## config.mk

```make
export PLATFORM = ihp-sg13g2
export DESIGN_NAME = pipe_stage_skid_reg
export DESIGN_NICKNAME = d
export VERILOG_FILES = /design/src/rtl/pipe_pkg.sv /design/src/rtl/pipe_slot.sv /design/src/rtl/pipe_stage_skid_reg.sv
export SDC_FILE = /design/constraint.sdc
export NUM_CORES = 1
export LEC_CHECK = 0
export BUFFER_PORTS_ARGS = -buffer_cell sg13g2_buf_2
export CELL_PAD_IN_SITES_DETAIL_PLACEMENT = 0
export CELL_PAD_IN_SITES_GLOBAL_PLACEMENT = 1
export CORE_ASPECT_RATIO = 0.6
export CORE_MARGIN = 25
export CORE_UTILIZATION = 47
export CTS_BUF_LIST = sg13g2_buf_16
export CTS_CLUSTER_DIAMETER = 60
export CTS_CLUSTER_SIZE = 4
export DETAILED_ROUTE_END_ITERATION = 8
export PLACE_DENSITY = 0.91
export RECOVER_POWER = 25
export SYNTH_ARGS = -nofsm -noshare
export SYNTH_HDL_FRONTEND = slang
export SYNTH_SLANG_ARGS = --single-unit
```

## constraint.sdc

```tcl
create_clock -name clk -period 2.8 [get_ports clk]
set_input_delay 0.14 -clock clk [delete_from_list [all_inputs] [get_ports clk]]
set_output_delay 0.14 -clock clk [all_outputs]
set_load 0.03 [all_outputs]
```

## src/rtl/pipe_pkg.sv

```systemverilog
// ----------------------------------------------------------------------------
// pipe_pkg
// Definitions shared by the pipeline stage register and its storage slot.
//   CTRL_RW / CTRL_M2R : bit positions of RegWrite and M2Reg in the control
//                        vector when the stage is used as the M->W latch
//   DEF_*_W            : default payload, target-register and control widths
//   stageState_t       : occupancy of the stage (nothing / main / main+skid)
// ----------------------------------------------------------------------------
package pipe_pkg;

    localparam int CTRL_RW  = 0;
    localparam int CTRL_M2R = 1;

    localparam int DEF_DATA_W = 32;
    localparam int DEF_TGT_W  = 5;
    localparam int DEF_CTRL_W = 2;

    typedef enum logic [1:0] {
        ST_EMPTY = 2'd0,
        ST_ONE   = 2'd1,
        ST_FULL  = 2'd2
    } stageState_t;

endpackage

```

## src/rtl/pipe_slot.sv

```systemverilog
// ----------------------------------------------------------------------------
// pipe_slot
// One storage entry of a pipeline stage: valid flag, control bits, target
// register index and payload.
//   clk, clrn          : rising-edge clock, synchronous active-low reset
//   load               : capture dCtrl/dTgt/dData and mark the entry valid
//   clear              : invalidate the entry and zero its control and target
//                        (payload is left alone); load wins over clear
//   dCtrl, dTgt, dData : values captured on load
//   qValid, qCtrl,
//   qTgt, qData        : registered contents of the entry
// ----------------------------------------------------------------------------
module pipe_slot
    import pipe_pkg::*;
#(
    parameter int DATA_W = DEF_DATA_W,
    parameter int TGT_W  = DEF_TGT_W,
    parameter int CTRL_W = DEF_CTRL_W
) (
    input  logic              clk,
    input  logic              clrn,
    input  logic              load,
    input  logic              clear,
    input  logic [CTRL_W-1:0] dCtrl,
    input  logic [TGT_W-1:0]  dTgt,
    input  logic [DATA_W-1:0] dData,
    output logic              qValid,
    output logic [CTRL_W-1:0] qCtrl,
    output logic [TGT_W-1:0]  qTgt,
    output logic [DATA_W-1:0] qData
);

    // The entry register. Control and target are zeroed whenever the entry
    // goes invalid, so an empty slot can never present a live RegWrite or
    // M2Reg downstream. The payload is only cleared by reset; leaving it
    // alone on drain saves needless toggling of the wide data bus.
    always_ff @(posedge clk) begin
        if (!clrn) begin
            qValid <= 1'b0;
            qCtrl  <= '0;
            qTgt   <= '0;
            qData  <= '0;
        end else if (load) begin
            qValid <= 1'b1;
            qCtrl  <= dCtrl;
            qTgt   <= dTgt;
            qData  <= dData;
        end else if (clear) begin
            qValid <= 1'b0;
            qCtrl  <= '0;
            qTgt   <= '0;
        end
    end

endmodule

```

## src/rtl/pipe_stage_skid_reg.sv

```systemverilog
// ----------------------------------------------------------------------------
// pipe_stage_skid_reg
// Parametrised pipeline stage register with valid/ready handshake, flush and
// an optional skid entry that breaks the out_ready -> in_ready path.
//   clk, clrn                  : rising-edge clock, synchronous active-low reset
//   flush                      : discard every held entry and any entry
//                                offered this cycle
//   in_valid / in_ready        : upstream handshake
//   in_ctrl, in_tgt, in_data   : upstream entry
//   out_valid / out_ready      : downstream handshake
//   out_ctrl, out_tgt          : registered, zero whenever out_valid is 0
//   out_data                   : payload, holds its last value when invalid
// SKID=1 registers in_ready (it is simply "skid entry empty"); SKID=0 is a
// single entry with in_ready = out_ready | ~out_valid.
// ----------------------------------------------------------------------------
module pipe_stage_skid_reg
    import pipe_pkg::*;
#(
    parameter int DATA_W = DEF_DATA_W,
    parameter int TGT_W  = DEF_TGT_W,
    parameter int CTRL_W = DEF_CTRL_W,
    parameter int SKID   = 1
) (
    input  logic              clk,
    input  logic              clrn,
    input  logic              flush,
    input  logic              in_valid,
    output logic              in_ready,
    input  logic [CTRL_W-1:0] in_ctrl,
    input  logic [TGT_W-1:0]  in_tgt,
    input  logic [DATA_W-1:0] in_data,
    output logic              out_valid,
    input  logic              out_ready,
    output logic [CTRL_W-1:0] out_ctrl,
    output logic [TGT_W-1:0]  out_tgt,
    output logic [DATA_W-1:0] out_data
);

    logic              inXfer;
    logic              outXfer;
    logic              mainLoad;
    logic              mainClear;
    logic [CTRL_W-1:0] mainDCtrl;
    logic [TGT_W-1:0]  mainDTgt;
    logic [DATA_W-1:0] mainDData;

    assign inXfer  = in_valid & in_ready;
    assign outXfer = out_valid & out_ready;

    // The main entry drives the stage outputs directly, so out_ctrl and
    // out_tgt are flop outputs rather than a gate after the register.
    pipe_slot #(
        .DATA_W(DATA_W),
        .TGT_W (TGT_W),
        .CTRL_W(CTRL_W)
    ) mainSlot (
        .clk   (clk),
        .clrn  (clrn),
        .load  (mainLoad),
        .clear (mainClear),
        .dCtrl (mainDCtrl),
        .dTgt  (mainDTgt),
        .dData (mainDData),
        .qValid(out_valid),
        .qCtrl (out_ctrl),
        .qTgt  (out_tgt),
        .qData (out_data)
    );

    generate
        if (SKID != 0) begin : genSkid

            stageState_t       state;
            stageState_t       stateNext;
            logic              skidLoad;
            logic              skidClear;
            logic              mainFromSkid;
            logic              skidValid;
            logic [CTRL_W-1:0] skidCtrl;
            logic [TGT_W-1:0]  skidTgt;
            logic [DATA_W-1:0] skidData;

            // Second entry that catches the one beat which arrives while
            // the downstream is stalled; in_ready only looks at this flop.
            pipe_slot #(
                .DATA_W(DATA_W),
                .TGT_W (TGT_W),
                .CTRL_W(CTRL_W)
            ) skidSlot (
                .clk   (clk),
                .clrn  (clrn),
                .load  (skidLoad),
                .clear (skidClear),
                .dCtrl (in_ctrl),
                .dTgt  (in_tgt),
                .dData (in_data),
                .qValid(skidValid),
                .qCtrl (skidCtrl),
                .qTgt  (skidTgt),
                .qData (skidData)
            );

            assign in_ready = ~skidValid;

            // Occupancy state register; reset and flush both return to EMPTY.
            always_ff @(posedge clk) begin
                if (!clrn) begin
                    state <= ST_EMPTY;
                end else begin
                    state <= stateNext;
                end
            end

            // Occupancy transitions. Flush empties both entries and ignores
            // whatever is offered upstream. When the main entry drains while
            // the skid entry is full, the skid entry moves forward so FIFO
            // order is kept.
            always_comb begin
                stateNext    = state;
                mainLoad     = 1'b0;
                mainClear    = 1'b0;
                mainFromSkid = 1'b0;
                skidLoad     = 1'b0;
                skidClear    = 1'b0;
                if (flush) begin
                    stateNext = ST_EMPTY;
                    mainClear = 1'b1;
                    skidClear = 1'b1;
                end else begin
                    case (state)
                        ST_EMPTY: begin
                            if (inXfer) begin
                                mainLoad  = 1'b1;
                                stateNext = ST_ONE;
                            end
                        end
                        ST_ONE: begin
                            if (inXfer && outXfer) begin
                                mainLoad = 1'b1;
                            end else if (inXfer) begin
                                skidLoad  = 1'b1;
                                stateNext = ST_FULL;
                            end else if (outXfer) begin
                                mainClear = 1'b1;
                                stateNext = ST_EMPTY;
                            end
                        end
                        ST_FULL: begin
                            if (outXfer) begin
                                mainLoad     = 1'b1;
                                mainFromSkid = 1'b1;
                                skidClear    = 1'b1;
                                stateNext    = ST_ONE;
                            end
                        end
                        default: begin
                            stateNext = ST_EMPTY;
                            mainClear = 1'b1;
                            skidClear = 1'b1;
                        end
                    endcase
                end
            end

            // Source for the main entry: the skid entry when it is moving
            // forward, otherwise the upstream inputs.
            always_comb begin
                mainDCtrl = in_ctrl;
                mainDTgt  = in_tgt;
                mainDData = in_data;
                if (mainFromSkid) begin
                    mainDCtrl = skidCtrl;
                    mainDTgt  = skidTgt;
                    mainDData = skidData;
                end
            end

        end else begin : genNoSkid

            assign in_ready = out_ready | ~out_valid;

            // Single entry: a new beat overwrites the one leaving, a drain
            // with nothing arriving empties the entry, flush kills it.
            always_comb begin
                mainLoad  = inXfer & ~flush;
                mainClear = flush | outXfer;
                mainDCtrl = in_ctrl;
                mainDTgt  = in_tgt;
                mainDData = in_data;
            end

        end
    endgenerate

endmodule

```

==> results of run 1 <==
## flip-flops by register name, summed over array words and instances, names as in the netlist
signal and flops:
genSkid.skidSlot.qValid 1, mainSlot.qValid 1, genSkid.state 2, mainSlot.qCtrl 2, genSkid.skidSlot.qCtrl 2, mainSlot.qTgt 5
genSkid.skidSlot.qTgt 5, genSkid.skidSlot.qData 32, mainSlot.qData 32
## where the power goes
group	total (mW)	internal, mW	switching, mW
Clock	1.28	0.890	0.394
Combinational	0.200	0.0616	0.139
Sequential	1.66	1.64	0.0165
## metrics by stage
stage	worst slack [ps]	utilization	hold WS, ps
2_1_floorplan	1690	-	241
3_3_place_gp	1350	0.582	273
3_5_place_dp	1290	0.582	275
4_1_cts	1260	0.641	74.5
5_1_grt	1150	0.637	68.5
6_report	1270	0.637	95.7
## synth_stat cells (all sizes together)
library cell and n:
mux2 1, nand2b 2, a21oi 109, and3 2
buf 34, tiehi 1, nand3 34, inv 11
or2 1, dfrbpq 82, nor3 2, and2 3
nor2b 2, o21ai 52, nand2 82, a22oi 1
a21o 3, nor2 13
## critical path, delay by kind of cell, from the launching register on
family,cells,cell delay (ps)
flip-flops,1,200
AO/OA/AOI/OAI,1,90
AND/OR/NAND/NOR,3,430
buffers and inverters,3,670
## per-layer routing
metal / up-vias / wire length (um) / part of all wire
Metal5: - / 7 / 0.00044
Metal4: 4 / 127 / 0.0081
Metal3: 39 / 7620 / 0.48
Metal2: 1555 / 8020 / 0.51
Metal1: 1867 / - / -
## cell type report
class | count | area, um2
Clock buffer | 17 | 771
Sequential cell | 82 | 4020
Tie cell | 82 | 595
Clock inverter | 14 | 76.2
Inverter | 11 | 59.9
Fill cell | 754 | 5230
Timing Repair Buffer | 123 | 991
Multi-Input combinational cell | 307 | 2670
## logic make-up (layout without fill, tap and decap cells)
| group | count (synthesis) | in the layout |
|---|---|---|
| AO/OA/AOI/OAI | 165 | 165 |
| buffers and inverters | 45 | 165 |
| flip-flops | 82 | 82 |
| multiplexers | 1 | 1 |
| other | 1 | 82 |
| AND/OR/NAND/NOR | 141 | 141 |
## path summary, 6_finish.rpt
check / startpoint / end / slack [ps] / depth (start not counted)
max: genSkid.skidSlot.qValid / genSkid.skidSlot.qData[25] / 1270 / 7
min: in_data[9] / mainSlot.qData[9] / 100 / 3
max reg2reg: genSkid.skidSlot.qValid / genSkid.skidSlot.qData[25] / 1270 / 7
min reg2reg: mainSlot.qCtrl[1] / mainSlot.qCtrl[1] / 280 / 2
==> results.md, run 1 <==
* Largest cells by area after synthesis: dfrbpq_1 56%, a21oi_1 14%, nand2_1 8.2%
* Chip width at 210 um
* Seq/Total Area, Yosys at 0.559
* Max frequency at ~650 MHz
* Total Power at between 3 and 4 mW
* Commonest non-fill, non-tap cells in the layout: 108 x a21oi_1, 82 x dfrbpq_1, 82 x tiehi
* Crit. End Element: flip-flop
* Final #Nets at 668
* P&R area growth vs syn at 27.8%
* Final min period at ~1500 ps
* Rel. slew slack at 0.871
* CTS clk-pin slew, worst paths at 20 ps
* Cell Pwr Density at approximately 340 nW/um2
* Max-Cap Viols at 0
* Post-synthesis cell count at roughly 440
* Overflow after GRT at 0
* Mapped cell area at roughly 7200 um2
* CP Cell Sequence: nand2b_2, nor3_2, buf_1, buf_1, buf_1, nand3_1, a21oi_1
* Xor and xnor fraction of the mapped netlist area at 0
* Total GRT Usage at 0.0708
* Number of global-route vias before repair at 3714
* Die Y at about 150 um
* Vias at about 3500
* Mean number of vias per cell at approximately 5.4
* Clock Skew at just over 6 ps
* Synth cell types at 26
* Row cnt at 24
* Final Hold Viols at 0
* Skew-Pair Late Insertion Delay at 220 ps
* Layout cell share with drive strength beyond 1 at 0.123
* Placed cells at between 600 and 700
* CTS sink cnt at around 80
* Syn_area_per_cell at 16.5 um2
* Setup violators final at 0
* Initial DRC count at between 150 and 200
* Top-area cell type share of the netlist area at 0.559
* Largest net degree at the start of global routing at 17
* Initial antenna violation count at 0
* Post-CTS Setup Bufs at 0
* Largest stage delay, worst path at roughly 240 ps
* RSZ-0062 raised after global routing: no
* Crit path kind: reg -> reg
* Compound-Gate Fraction of Synth Area at 0.211
* Yosys top cell by area: dfrbpq_1
* Metal2 Use GR at 0.164
* CTS Buffer Depth at 2
* First-pass GRT wire length at 24900 um
* Tapcells at 0
* Cell mode on critical path: buf_1
* DR pass1 iterations at 6
* Failing checks: max-fanout violations
* Period utilisation layout at 0.546
* Root buffer cell: buf_16
* Pins over their fanout limit at 1
* Antenna Violating Nets Remaining at 0
* Simple-Gate Fraction of Synth Area at 0.159
* Wire per inst at roughly 25 um
* CTS buffer count at 17
* Core Region at roughly 14000 um2
* Arrival @ worst endpoint at between 1500 and 2000 ps
* Min-Delay Path Class: in -> reg
* Clock tree from TritonCTS: done
* Placed cell area at 8390 um2
* PostCTS Resize Cnt at 0
* Least-Margin Pin Slew at roughly 320 ps
* Number of max-slew violations in the final report at 0
* Final setup TNS at 0 ps
* Max IR drop VDD at between 0.003 and 0.004 V
* Final Non-Filler Cells at roughly 640
* Slowest CP cell: buf_1
* Die area at 30600 um2
* H-tree Lvls at 4
* RePlAce Congestion at 0.493
* Post-CTS Hold Fix Bufs at 0
* # IOs at between 80 and 90
* Main combinational cell family by area after synthesis: compound AO/OA/AOI/OAI gates
* Ys Warns at 1
* Worst EP required at between 2000 and 3000 ps
* Design area at around 9000 um2
* Most common cell after layout, fill and taps aside: a21oi_1
* Status: finished with violations
* Ant. Diodes at 0
* I/O Buffers at 84
* DP HPWL at 12400 um
* GR peak layer: Metal2
* Leak pwr at roughly 380 nW
* Initial Util at 0.498
* Register bit total from synthesis at 82
* Mux cell area share after synthesis at 0.00253
* Worst Setup Start Kind: flip-flop
* Post-Route WL at 15800 um
* GR Util Metal4 at 0
* GR Util Metal3 at 0.123
* Drc violations at 0
* Crit-path max FO at 8
Note: power is estimated with default switching activity, not from simulation.
==> run 2, diff against run 1 <==
--- a/config.mk
+++ b/config.mk
@@ -10,12 +10,12 @@
 export CELL_PAD_IN_SITES_GLOBAL_PLACEMENT = 1
 export CORE_ASPECT_RATIO = 0.6
 export CORE_MARGIN = 25
-export CORE_UTILIZATION = 47
+export CORE_UTILIZATION = 44
 export CTS_BUF_LIST = sg13g2_buf_16
 export CTS_CLUSTER_DIAMETER = 60
 export CTS_CLUSTER_SIZE = 4
 export DETAILED_ROUTE_END_ITERATION = 8
-export PLACE_DENSITY = 0.91
+export PLACE_DENSITY = 0.86
 export RECOVER_POWER = 25
 export SYNTH_ARGS = -nofsm -noshare
 export SYNTH_HDL_FRONTEND = slang
==> constraint.sdc (replaced) <==
create_clock -name clk -period 1.5 [get_ports clk]
set_input_delay 0.075 -clock clk [delete_from_list [all_inputs] [get_ports clk]]
set_output_delay 0.075 -clock clk [all_outputs]
set_load 0.03 [all_outputs]
==> run 2 against run 1 <==
  * The run still ends with max-fanout violations unresolved
  * Final area up 1.0%
  * Via count is 1.8% higher
  * Critical path depth is 1 lower
  * Setup slack got worse by 1100 ps
  * Hold slack worse by 60 ps
  * Clock power increased by 87%
  * Largest cell class unchanged
==> results.md, run 2 (same netlist as run 1, synthesis figures left out) <==
* Status: finished with violations
* Failing checks: max-fanout violations
* Least-Margin Pin Slew at around 300 ps
* Die Y at 149 um
* Rel. slew slack at 0.880
* Cell Pwr Density at approximately 630 nW/um2
* Initial Util at 0.463
* Post-Route WL at around 16000 um
* RePlAce Congestion at 0.522
* Biggest regs: genSkid.skidSlot.qData (32), mainSlot.qData (32)
* Most common cell after layout, fill and taps aside: a21oi_1
* R2r setup slk at around 140 ps
* Initial antenna violation count at 0
* Worst EP required at between 1500 and 2000 ps
* RSZ-0062 raised after global routing: no
* Slowest CP cell: dfrbpq_1
* Layout cell share with drive strength beyond 1 at 0.130
* Crit path buf inv count at 3
* Max-Cap Viols at 0
* Clock tree from TritonCTS: done
* Design area at between 9000 and 10000 um2
* Max frequency at approximately 730 MHz
* Chip width at ~210 um
* Period utilisation layout at 0.908
* Final #Nets at 677
* Cell mode on critical path: buf_1
* CP Cell Sequence: inv_1, nor2_2, buf_1, buf_1, nand3_1, a21oi_1
* Final Hold Viols at 0
* Skew-Pair Late Insertion Delay at ~220 ps
* Min-Delay Path Class: in -> reg
* Total GRT Usage at 0.0684
* Die area at 32000 um2
* Final Non-Filler Cells at about 650
* Clock Skew at around 10 ps
* Crit-path leading delay family: buffers and inverters
* Ant. Diodes at 0
* First-pass GRT wire length at 24700 um
* Worst Setup Start Kind: flip-flop
* CTS Buffer Depth at 2
* Row cnt at 25
* Arrival @ worst endpoint at roughly 1500 ps
* Overflow after GRT at 0
* Tapcells at 0
* Post-CTS Hold Fix Bufs at 0
* Final setup TNS at 0 ps
* Worst r2r src: genSkid.state[0]
* Mean number of vias per cell at 5.47
* Leak pwr at about 430 nW
* CTS sink cnt at 82
* Drc violations at 0
* Crit. End Element: flip-flop
* Vias at 3528
* Hold path depth at 3
* # IOs at 85
* Placed cell area at between 8000 and 9000 um2
* Max IR drop VDD at 0.0101 V
* Final min period at between 1000 and 1500 ps
* Post-CTS Setup Bufs at 0
* R2R depth at 6
* Initial DRC count at about 200
* Crit-path max FO at 8
* Core Region at between 15000 and 20000 um2
* PostCTS Resize Cnt at 0
* P&R area growth vs syn at 29.2%
* Pins over their fanout limit at 1
* DR pass1 iterations at 4
* CTS buffer count at 17
* Hold path start: in_data[7]
* H-tree Lvls at 4
* Antenna Violating Nets Remaining at 0
* CTS clk-pin slew, worst paths at roughly 30 ps
* Placed cells at about 600
* Commonest non-fill, non-tap cells in the layout: 108 x a21oi_1, 82 x dfrbpq_1, 82 x tiehi
* Number of max-slew violations in the final report at 0
* Endpoint of the worst register-to-register path: genSkid.skidSlot.qData[17]
* I/O Buffers at 84
* Setup violators final at 0
* Largest net degree at the start of global routing at 17
* Total Power at roughly 6 mW
* Largest stage delay, worst path at ~250 ps
* Hold EP: mainSlot.qData[7]
* Root buffer cell: buf_16
* DP HPWL at around 13000 um
* Wire per inst at around 25 um
* Crit path kind: reg -> reg
* Number of global-route vias before repair at approximately 3700
[run 2: area by class of cell]
class	count	area, um2
timing repair buffer	132	1090
clock inverter	14	76.2
sequential	82	4020
multi-input combinational	307	2670
fill	865	6230
clock buffer	17	771
tie	82	595
inverter	11	59.9
[run 2: worst max-delay path by stage]
stage                            startpoint                         end  slack (ps)  depth (start not counted)
floorplan                   mainSlot.qValid           mainSlot.qCtrl[1]         390                          7
global placement    genSkid.skidSlot.qValid  genSkid.skidSlot.qData[15]         220                          7
detailed placement  genSkid.skidSlot.qValid  genSkid.skidSlot.qData[15]         160                          7
CTS                 genSkid.skidSlot.qValid  genSkid.skidSlot.qData[15]         120                          7
global route                mainSlot.qValid          mainSlot.qData[13]          20                          7
finish                     genSkid.state[0]  genSkid.skidSlot.qData[17]         140                          6
[run 2: power breakdown]
group	total [mW]	internal, mW	switching, mW
combinational	0.381	0.121	0.260
clock	2.40	1.66	0.735
sequential	3.10	3.07	0.0300
total	5.88	4.85	1.03
[run 2: metal layers]
| layer | global-route usage | vias up | wire, um | share of wire |
|---|---|---|---|---|
| Metal2 | 0.157 | 1591 | 8000 | 0.50 |
| Metal3 | 0.120 | 44 | 7900 | 0.49 |
| Metal4 | 0 | 2 | 143 | 0.0089 |
| Metal1 | - | 1891 | - | - |
| Metal5 | 0 | - | 5 | 0.00031 |
[run 2: tightest hold or removal path, cell delays in order]
cell and delay (ps):
buf_2 60, nand2_1 30, a21oi_1 50
[run 2: through the flow]
step                      worst slack (ps)   util  hold WS (ps)
after global placement                 221  0.547           252
after floorplan                        393      -           176
final                                  138  0.598          35.3
after CTS                              119  0.601          24.2
after detailed placement               163  0.547           255
after global routing                  20.2  0.598          11.4
==> run 3, diff against run 2 <==
--- a/config.mk
+++ b/config.mk
@@ -10,12 +10,12 @@
 export CELL_PAD_IN_SITES_GLOBAL_PLACEMENT = 1
 export CORE_ASPECT_RATIO = 0.6
 export CORE_MARGIN = 25
-export CORE_UTILIZATION = 44
+export CORE_UTILIZATION = 39
 export CTS_BUF_LIST = sg13g2_buf_16
 export CTS_CLUSTER_DIAMETER = 60
 export CTS_CLUSTER_SIZE = 4
 export DETAILED_ROUTE_END_ITERATION = 8
-export PLACE_DENSITY = 0.86
+export PLACE_DENSITY = 0.81
 export RECOVER_POWER = 25
 export SYNTH_ARGS = -nofsm -noshare
 export SYNTH_HDL_FRONTEND = slang
==> constraint.sdc (replaced) <==
create_clock -name clk -period 1.2 [get_ports clk]
set_input_delay 0.06 -clock clk [delete_from_list [all_inputs] [get_ports clk]]
set_output_delay 0.06 -clock clk [all_outputs]
set_load 0.03 [all_outputs]
==> run 3 against run 2 <==
  * The flow still finishes with violations (max-fanout violations)
  * Via count is 1.5% higher
  * Clock skew down 4.5 ps
  * Clock power up 25%
  * Final area is 3.4% higher
  * Non-clock buffer count rose by 21
  * Wire length up 2.0%
  * Core utilization is 6.0 points lower
  * Power up 26%
  * Sequential power grew 25%
  * Register-to-register slack worse by 90 ps
  * Setup slack got worse by 92 ps
  * Fmax grew 18%
  * Critical path type unchanged
  * Largest cell class unchanged
  * Highest routed layer unchanged
==> results.md, run 3 (same netlist as run 1, synthesis figures left out) <==
* Layout cell share with drive strength beyond 1 at 0.158
* Cell Pwr Density at 770 nW/um2
* Chip width at between 200 and 250 um
* Number of max-slew violations in the final report at 0
* # IOs at 85
* Largest net degree at the start of global routing at 17
* WL Metal4 at about 110 um
* Antenna Violating Nets Remaining at 0
* Final min period at 1150 ps
* Total GRT Usage at 0.0637
* Status: finished with violations
* Die Y at roughly 160 um
* Final #Nets at approximately 700
* Crit-path max FO at 8
* R2r setup slk at ~46 ps
* Rel. slew slack at 0.885
* Die area at between 30000 and 40000 um2
* CTS buffer count at 17
* Final Hold Viols at 0
* Metal2 Wirelength at just over 8000 um
* P_sw at ~1.3 mW
* Most common cell after layout, fill and taps aside: a21oi_1
* Setup WS post-layout at roughly 46 ps
* Tapcells at 0
* Crit. End Element: flip-flop
* Worst r2r src: genSkid.state[1]
* CTS Buffer Depth at 2
* Commonest non-fill, non-tap cells in the layout: 107 x a21oi_1, 82 x tiehi, 81 x dfrbpq_1
* Max frequency at approximately 870 MHz
* Clk network pwr share at 0.406
* Hold path start: in_data[2]
* CTS sink cnt at 82
* RePlAce Congestion at 0.516
* Endpoint of the worst register-to-register path: mainSlot.qData[21]
* Pins over their fanout limit at 1
* Ant. Diodes at 0
* Clock Skew at approximately 5.5 ps
* H-tree Lvls at 4
* Overflow after GRT at 0
* Hold EP: mainSlot.qData[2]
* First-pass GRT wire length at 25400 um
* Least-Margin Pin Slew at 287 ps
* P&R area growth vs syn at 33.6%
* Post-Route WL at around 16000 um
* Slowest CP cell: dfrbpq_1
* Failing checks: max-fanout violations
* Worst EP required at 1290 ps
* Initial DRC count at between 100 and 150
* CP Cell Sequence: and3_1, and2_2, a21oi_2, buf_2, buf_2, a21oi_1, a21oi_1
* Crit path kind: reg -> reg
* Leak pwr at 566 nW
* Initial antenna violation count at 0
* Pre-CTS setup slack at roughly 28 ps
* Max-Cap Viols at 0
* Flop pwr share at 0.524
* WL Metal3 at roughly 8100 um
* Crit-path leading delay family: simple AND/OR/NAND/NOR gates
* Period utilisation layout at 0.962
* Crit path buf inv count at 2
* Initial Util at 0.403
* Root buffer cell: buf_16
* DP HPWL at 13100 um
* Biggest regs: genSkid.skidSlot.qData (32), mainSlot.qData (32)
* Worst Setup Start Kind: flip-flop
* Clock tree from TritonCTS: done
* Total Power at approximately 7.4 mW
* Largest stage delay, worst path at ~230 ps
* Sw frac at 0.175
* Setup violators final at 0
* Mean number of vias per cell at roughly 5.4
* R2R depth at 7
* Comb power frac at 0.070
* Wire per inst at about 25 um
* Crit path depth at 7
* Hold path depth at 3
* CTS clk-pin slew, worst paths at around 30 ps
* Arrival @ worst endpoint at 1250 ps
* Int Pwr at 6.10 mW
* Skew-Pair Late Insertion Delay at 220 ps
* Vias at 3580
* Number of global-route vias before repair at between 3000 and 4000
* I/O Buffers at 84
* Row cnt at 27
* Drc violations at 0
* Core Region at roughly 18000 um2
* DR pass1 iterations at 4
* Min-Delay Path Class: in -> reg
* Max IR drop VDD at about 0.01 V
==> run 3: what timing repair did <==
item | in CTS | in global routing
endpoints found under the setup margin | 0 | 55
hold buffers | 0 | 9
setup buffers | 0 | 5
gates resized for setup | 0 | 12
hold endpoints to repair | 0 | 10
==> run 3: area by class of cell <==
| type | instances | area, um2 |
|---|---|---|
| fill | 1030 | 8230 |
| tie | 82 | 595 |
| sequential | 82 | 4020 |
| timing repair buffer | 153 | 1390 |
| multi-input combinational | 307 | 2690 |
| inverter | 11 | 59.9 |
| clock inverter | 14 | 76.2 |
| clock buffer | 17 | 771 |
==> run 3: stage by stage <==
stage	utilization	instance area, um2	TNS [ps]	std cells	hold slack (ps)
2_1_floorplan	-	7770	0	516	161
3_3_place_gp	0.480	8570	0	621	239
3_5_place_dp	0.480	8570	0	621	240
4_1_cts	0.528	9410	0	652	2.68
5_1_grt	0.538	9600	-3.98	666	0.241
6_report	0.538	9600	0	666	20.1
==> run 3: routing by layer <==
| layer | track usage | share of wire | up-vias |
|---|---|---|---|
| Metal4 | 0 | 0.0068 | 2 |
| Metal2 | 0.143 | 0.50 | 1625 |
| Metal3 | 0.115 | 0.50 | 31 |
| Metal5 | 0 | 0.00043 | - |
| Metal1 | - | - | 1922 |
==> run 3: how the worst max path moves through the flow <==
| stage | slack, ps | start | end |
|---|---|---|---|
| after global routing | -4 | genSkid.state[0] | mainSlot.qData[21] |
| after global placement | 40 | mainSlot.qValid | mainSlot.qData[12] |
| after floorplan | 90 | mainSlot.qValid | mainSlot.qCtrl[1] |
| final | 50 | genSkid.state[1] | mainSlot.qData[21] |
| after detailed placement | 30 | mainSlot.qValid | mainSlot.qData[18] |
| after CTS | 20 | mainSlot.qValid | mainSlot.qData[18] |
==> run 3: power groups by stage <==
stage	clock, mW	sequential [mW]	combinational [mW]
6_report	3.00	3.87	0.515
5_1_grt	3.17	3.88	0.574
2_1_floorplan	0	3.97	0.239
4_1_cts	3.06	3.87	0.500
3_5_place_dp	0	3.90	0.499
3_3_place_gp	0	3.90	0.496
==> run 3: worst min-delay path, cell delays in order <==
cell,delay [ps]
buf_2,60
nand2_1,30
a21oi_1,50
